--- src/rtl/voxel_span_renderer.sv ---
// rtl/voxel_span_renderer.sv - front-to-back voxel ray marcher with occluded span fill and pixel backpressure
module voxel_span_renderer #(
    parameter int SCREEN_W    = 320,
    parameter int SCREEN_H    = 240,
    parameter int HORIZON_Y   = 120,
    parameter int DEPTH_STEPS = 512,
    parameter int POS_INT     = 8,
    parameter int POS_FRAC    = 16,
    parameter int H_W         = 8,
    parameter int COLOR_W     = 3,
    parameter int SCALE_W     = 27,
    parameter int SCALE_FRAC  = 18,
    parameter int EYE_HEIGHT  = 2,
    parameter int MEM_LAT     = 2
) (
    input  logic                             Clk,
    input  logic                             Reset_n,
    input  logic                             start,
    input  logic                             mode,
    input  logic [POS_INT+POS_FRAC-1:0]      pos_x,
    input  logic [POS_INT+POS_FRAC-1:0]      pos_y,
    input  logic [POS_INT+POS_FRAC-1:0]      dir_x,
    input  logic [POS_INT+POS_FRAC-1:0]      dir_y,
    input  logic [POS_INT+POS_FRAC-1:0]      perp_x,
    input  logic [POS_INT+POS_FRAC-1:0]      perp_y,
    output logic [2*POS_INT-1:0]             map_addr,
    input  logic [H_W-1:0]                   map_height,
    input  logic [COLOR_W-1:0]               map_color,
    output logic [$clog2(DEPTH_STEPS)-1:0]   scale_addr,
    input  logic [SCALE_W-1:0]               scale_data,
    output logic                             fb_we,
    output logic [$clog2(SCREEN_W)-1:0]      fb_x,
    output logic [$clog2(SCREEN_H)-1:0]      fb_y,
    output logic [COLOR_W-1:0]               fb_color,
    input  logic                             fb_ready,
    output logic                             busy,
    output logic                             done
);
    localparam int PW  = POS_INT + POS_FRAC;
    localparam int XW  = $clog2(SCREEN_W);
    localparam int YW  = $clog2(SCREEN_H);
    localparam int YBW = $clog2(SCREEN_H + 1);
    localparam int DW  = $clog2(DEPTH_STEPS);
    localparam int CW  = $clog2(SCREEN_W + 1);
    localparam int LW  = $clog2(MEM_LAT + 1);
    localparam int PRW = SCALE_W + H_W + 3;

    typedef enum logic [3:0] {
        S_IDLE, S_EYE, S_CLEAR, S_ROW_INIT, S_FETCH,
        S_WAIT, S_PROJECT, S_SPAN, S_NEXT, S_DONE
    } state_t;

    state_t           state;
    logic             mode_r;
    logic [PW-1:0]    dir_x_r, dir_y_r, perp_x_r, perp_y_r;
    logic [PW-1:0]    left_x, left_y, step_x, step_y, smp_x, smp_y;
    logic [H_W:0]     eye_h;
    logic [XW-1:0]    col, clr_idx;
    logic [DW-1:0]    depth;
    logic [LW-1:0]    wait_cnt;
    logic [CW-1:0]    closed_cnt;
    logic [YW-1:0]    top_r;

    // ybuf[c] is the lowest row already painted in column c; SCREEN_H means nothing painted yet
    logic [YBW-1:0]   ybuf [SCREEN_W];
    logic [YBW-1:0]   ybuf_rd;
    logic             ybuf_we;
    logic [XW-1:0]    ybuf_wa;
    logic [YBW-1:0]   ybuf_wd;

    logic signed [PRW-1:0] scale_s, diff_s, prod, ht;
    logic [YW-1:0]    top_v, start_row;
    logic             visible, span_needed;

    assign ybuf_rd = ybuf[col];

    always_comb begin
        scale_s     = $signed(PRW'(scale_data));
        diff_s      = $signed(PRW'(map_height)) - $signed(PRW'(eye_h));
        prod        = scale_s * diff_s;
        ht          = (prod >>> SCALE_FRAC) + $signed(PRW'(HORIZON_Y));
        visible     = !ht[PRW-1];
        if (ht > $signed(PRW'(SCREEN_H - 1)))
            top_v = '0;
        else
            top_v = YW'(SCREEN_H - 1) - ht[YW-1:0];
        span_needed = !mode_r || (YBW'(top_v) < ybuf_rd);
        start_row   = mode_r ? YW'(ybuf_rd - YBW'(1)) : top_v;
    end

    always_comb begin
        ybuf_we = 1'b0;
        ybuf_wa = clr_idx;
        ybuf_wd = YBW'(SCREEN_H);
        if (state == S_CLEAR) begin
            ybuf_we = 1'b1;
        end else if (state == S_SPAN && mode_r && fb_ready && fb_y == top_r) begin
            ybuf_we = 1'b1;
            ybuf_wa = col;
            ybuf_wd = YBW'(top_r);
        end
    end

    always_ff @(posedge Clk) begin
        if (ybuf_we)
            ybuf[ybuf_wa] <= ybuf_wd;
    end

    always_ff @(posedge Clk or negedge Reset_n) begin
        if (!Reset_n) begin
            state      <= S_IDLE;
            busy       <= 1'b0;
            done       <= 1'b0;
            fb_we      <= 1'b0;
            fb_x       <= '0;
            fb_y       <= '0;
            fb_color   <= '0;
            map_addr   <= '0;
            scale_addr <= '0;
            mode_r     <= 1'b0;
            dir_x_r    <= '0;
            dir_y_r    <= '0;
            perp_x_r   <= '0;
            perp_y_r   <= '0;
            left_x     <= '0;
            left_y     <= '0;
            step_x     <= '0;
            step_y     <= '0;
            smp_x      <= '0;
            smp_y      <= '0;
            eye_h      <= '0;
            col        <= '0;
            clr_idx    <= '0;
            depth      <= '0;
            wait_cnt   <= '0;
            closed_cnt <= '0;
            top_r      <= '0;
        end else begin
            done <= 1'b0;
            case (state)
                S_IDLE: begin
                    if (start) begin
                        mode_r   <= mode;
                        dir_x_r  <= dir_x;
                        dir_y_r  <= dir_y;
                        perp_x_r <= perp_x;
                        perp_y_r <= perp_y;
                        left_x   <= pos_x;
                        left_y   <= pos_y;
                        step_x   <= '0;
                        step_y   <= '0;
                        map_addr <= {pos_y[PW-1:POS_FRAC], pos_x[PW-1:POS_FRAC]};
                        wait_cnt <= '0;
                        busy     <= 1'b1;
                        state    <= S_EYE;
                    end
                end
                S_EYE: begin
                    if (wait_cnt == LW'(MEM_LAT)) begin
                        eye_h      <= (H_W+1)'(map_height) + (H_W+1)'(EYE_HEIGHT);
                        clr_idx    <= '0;
                        closed_cnt <= '0;
                        depth      <= '0;
                        state      <= S_CLEAR;
                    end else begin
                        wait_cnt <= wait_cnt + LW'(1);
                    end
                end
                S_CLEAR: begin
                    clr_idx <= clr_idx + XW'(1);
                    if (clr_idx == XW'(SCREEN_W - 1))
                        state <= S_ROW_INIT;
                end
                S_ROW_INIT: begin
                    left_x <= left_x + dir_x_r;
                    left_y <= left_y + dir_y_r;
                    step_x <= step_x + perp_x_r;
                    step_y <= step_y + perp_y_r;
                    smp_x  <= left_x + dir_x_r;
                    smp_y  <= left_y + dir_y_r;
                    col    <= '0;
                    state  <= S_FETCH;
                end
                S_FETCH: begin
                    if (mode_r && ybuf_rd == '0) begin
                        state <= S_NEXT;
                    end else begin
                        map_addr   <= {smp_y[PW-1:POS_FRAC], smp_x[PW-1:POS_FRAC]};
                        scale_addr <= depth;
                        wait_cnt   <= LW'(1);
                        state      <= S_WAIT;
                    end
                end
                S_WAIT: begin
                    if (wait_cnt == LW'(MEM_LAT))
                        state <= S_PROJECT;
                    else
                        wait_cnt <= wait_cnt + LW'(1);
                end
                S_PROJECT: begin
                    if (!visible || !span_needed) begin
                        state <= S_NEXT;
                    end else begin
                        fb_we    <= 1'b1;
                        fb_x     <= col;
                        fb_y     <= start_row;
                        fb_color <= map_color;
                        top_r    <= top_v;
                        state    <= S_SPAN;
                    end
                end
                S_SPAN: begin
                    // rows walk upward from the occlusion line to top, one per accepted write
                    if (fb_ready) begin
                        if (fb_y == top_r) begin
                            fb_we <= 1'b0;
                            if (mode_r && top_r == '0)
                                closed_cnt <= closed_cnt + CW'(1);
                            state <= S_NEXT;
                        end else begin
                            fb_y <= fb_y - YW'(1);
                        end
                    end
                end
                S_NEXT: begin
                    smp_x <= smp_x + step_x;
                    smp_y <= smp_y + step_y;
                    if ((mode_r && closed_cnt == CW'(SCREEN_W)) ||
                        (col == XW'(SCREEN_W - 1) && depth == DW'(DEPTH_STEPS - 1))) begin
                        done  <= 1'b1;
                        busy  <= 1'b0;
                        state <= S_DONE;
                    end else if (col == XW'(SCREEN_W - 1)) begin
                        depth <= depth + DW'(1);
                        state <= S_ROW_INIT;
                    end else begin
                        col   <= col + XW'(1);
                        state <= S_FETCH;
                    end
                end
                S_DONE: begin
                    state <= S_IDLE;
                end
                default: begin
                    state <= S_IDLE;
                end
            endcase
        end
    end
endmodule

--- config.mk ---
export PLATFORM = asap7
export DESIGN_NAME = voxel_span_renderer
export DESIGN_NICKNAME = d
export VERILOG_FILES = /design/src/rtl/voxel_span_renderer.sv
export SDC_FILE = /design/constraint.sdc
export NUM_CORES = 2
export LEC_CHECK = 0
export ABC_CLOCK_PERIOD_IN_PS = 1115
export BUFFER_PORTS_ARGS = -buffer_cell BUFx2_ASAP7_75t_R
export CAP_MARGIN = 20
export CORE_AREA = 2 2 106.2 75.2
export CORNER = BC
export DETAILED_ROUTE_END_ITERATION = 12
export DIE_AREA = 0 0 108.2 77.2
export GPL_ROUTABILITY_DRIVEN = 1
export SLEW_MARGIN = 20
export SYNTH_ARGS = -nofsm -noshare
export SYNTH_HDL_FRONTEND = slang
export SYNTH_SLANG_ARGS = --single-unit
--- constraint.sdc ---
# times in ps, capacitances in fF
create_clock -name Clk -period 1115 [get_ports Clk]
set_input_delay 223 -clock Clk [delete_from_list [all_inputs] [get_ports Clk]]
set_output_delay 223 -clock Clk [all_outputs]
set_load 0.5 [all_outputs]
==> impl_metrics.env <==
export IMPL_post_cts_resize_count=0
export IMPL_synth_cell_type_count=49
export IMPL_fmax_ghz=0.921
export IMPL_status="finished, final reports clean"
export IMPL_grt_pass1_wl_um=90500
export IMPL_slew_headroom_pct=20.0
export IMPL_syn_area_per_cell_um2=0.123
export IMPL_area_growth_pct=3.76
export IMPL_drc=0
export IMPL_reg2reg_from="eye_h[0]$_DFFE_PN0P_"
export IMPL_initial_core_util_pct=29.9
export IMPL_worstPathArrival_ps=1190
export IMPL_hold_buffers=0
export IMPL_dr_pass1_iters=6
export IMPL_diodes=0
export IMPL_path_max_fanout=23
export IMPL_synth_area_um2=2270
export IMPL_post_drt_wl_per_cell_um=3.32
export IMPL_hp_class="flip-flop to flip-flop"
export IMPL_clk_pin_slew_worst_paths_ps=17
export IMPL_clock_skew_ps=23.5
export IMPL_fp_coreArea_um2=7590
export IMPL_grt_use_total_pct=8.75
export IMPL_cp_required_ps=1219
export IMPL_synth_cells=18500
export IMPL_die_area_um2=8350
export IMPL_final_common_cell="DFFHQNx1"
export IMPL_fin_tns_setup_ps=0
export IMPL_end_kind="flip-flop"
export IMPL_critPathKind="primary input to flip-flop"
export IMPL_cap_violations=0
export IMPL_critical_path_max_stage_delay_ps=154
export IMPL_cts_path_max_buffers=4
export IMPL_ioPinCount=235
export IMPL_rsz0062_at_grt="false"
export IMPL_nets=18600
export IMPL_ys_flop_type="DFFHQNx1"
export IMPL_worstSetupStartpoint="map_height[1]"
export IMPL_synthArstFlopShare_pct=12.0
export IMPL_final_cell_mix="DFFHQNx1 (2560), AO21x1 (2101), NAND2x1 (1997), INVx1 (1849), OA21x2 (1475)"
export IMPL_h_tree_depth=4
export IMPL_vias=168000
export IMPL_cp_slowest_cell="FAx1"
export IMPL_crit_top_cell="FAx1"
export IMPL_yosysWarnings=1
export IMPL_cts_sinks=2908
export IMPL_synth_seq_cells=2908
export IMPL_min_from="ybuf[261][7]$_DFFE_PP_"
export IMPL_grt_max_degree=145
export IMPL_initialDrtViolationCount=4193
export IMPL_cts_tree="done"
export IMPL_grt_ovfl_total=0
export IMPL_setup_viol=0
export IMPL_finalHoldViolCount=0
export IMPL_dieHeight_um=77.2
export IMPL_final_period_utilization_pct=97.4
export IMPL_cts_setup_buffers=0
export IMPL_ant_nets=0
export IMPL_cts_buffers_inserted=146
export IMPL_drv_slew=0
export IMPL_finalWirelength_um=64300
export IMPL_via_per_inst=8.66
export IMPL_root_buffer="BUFx24"
export IMPL_startpoint_type="primary input"
export IMPL_seq_area_frac_synth_pct=38.7
export IMPL_grt_pass1_vias=138000
export IMPL_gp_congestion=0.579
export IMPL_post_dp_hpwl_um=41000
export IMPL_drive_gt1_share_pct=29.9
export IMPL_dieWidth_um=108
export IMPL_post_route_min_period_ps=1086
export IMPL_port_buffer_count=234
export IMPL_worst_pin_slew_ps=256
export IMPL_fp_row_count=270
export IMPL_worstSkewPairLatency_ps=129
## path summary, 6_finish.rpt
kind	cells past startpoint	slack [ps]	end
setup / recovery	34	29	fb_y[3]$_DFFE_PN0P_
hold / removal	1	37	ybuf[261][7]$_DFFE_PP_
setup reg to reg	33	94	fb_y[3]$_DFFE_PN0P_
hold reg to reg	1	37	ybuf[261][7]$_DFFE_PP_
max in group asynchronous	3	795	step_x[11]$_DFFE_PN0P_
min in group asynchronous	1	114	left_y[12]$_DFFE_PN0P_
## layer usage
| metal | vias up | routed length [µm] | global-route usage (%) |
|---|---|---|---|
| M7 | - | 0 | 0 |
| M1 | 59800 | - | - |
| M4 | 543 | 8710 | 2.97 |
| M6 | 0 | 74 | 0.0955 |
| M2 | 96000 | 27700 | 23.8 |
| M3 | 11200 | 27000 | 15.4 |
| M5 | 18 | 789 | 0.693 |
## critical path: cells and delay by family
family	cells	cell delay [ps]
adders and majority gates	7	364
AOI/OAI and AO/OA	10	224
and+or+nand+nor	9	204
buffers and inverters	8	156
## kinds of logic (layout without fill, tap and decap cells)
logic type	Yosys count	in the layout	share of synthesized area (%)
AO/OA/AOI/OAI	5232	5232	23.4
AND/OR/NAND/NOR	6209	6209	24.0
flip-flops	2908	2908	38.7
adder cells (fa/ha/maj)	470	470	3.43
other	1	348	0.00192
XOR/XNOR	262	262	1.85
buffers and inverters	3412	2832	8.58
## synth_stat cells, drive strengths merged, types with 94 or more instances
cell | number | area (µm²)
DFFHQN | 2560 | 746
AO21 | 2102 | 184
NAND2 | 2015 | 176
INV | 1857 | 81.2
BUF | 1555 | 114
OA21 | 1475 | 151
OA211 | 1318 | 154
OR3 | 1211 | 106
NOR2 | 1119 | 97.9
AND2 | 767 | 67.2
AND3 | 674 | 59.0
DFFASRHQN | 348 | 132
OR2 | 335 | 29.3
MAJ | 248 | 32.5
FA | 222 | 45.3
XNOR2 | 168 | 27.0
OAI21 | 128 | 14.9
XOR2 | 94 | 15.1
## sequential cells by signal (all words and copies together) (netlist names), 16 cells and up
signal / count
perp_x_r: 24
step_y: 24
map_addr: 16
step_x: 24
perp_y_r: 24
smp_y: 24
left_x: 24
left_y: 24
ybuf: 2560
dir_y_r: 24
smp_x: 24
dir_x_r: 24
## layout make-up
class / count / area (µm²)
clock buffer: 222 / 76.5
timing repair buffer: 716 / 67.9
sequential: 2908 / 878
tie: 348 / 15.2
tap: 1084 / 31.6
clock inverter: 37 / 5.58
fill: 33400 / 5230
inverter: 1857 / 81.4
multi-input combinational: 12200 / 1200
## metrics by stage
| stage | utilization (%) | cell area, µm² | hold slack, ps | setup slack, ps | cells |
|---|---|---|---|---|---|
| floorplan | - | 2290 | 35.1 | -27.5 | 18800 |
| global placement | 29.9 | 2270 | 35.9 | -71.2 | 19100 |
| detailed placement | 29.9 | 2270 | 36.3 | -68.4 | 19100 |
| CTS | 31.0 | 2350 | 36.6 | 84.0 | 19300 |
| global route | 31.1 | 2360 | 38.3 | 20.5 | 19300 |
| finish | 31.1 | 2360 | 36.5 | 29.4 | 19300 |
Power is not shown: default switching activity piles up to over one toggle a cycle in this logic, so the estimate is an artifact.
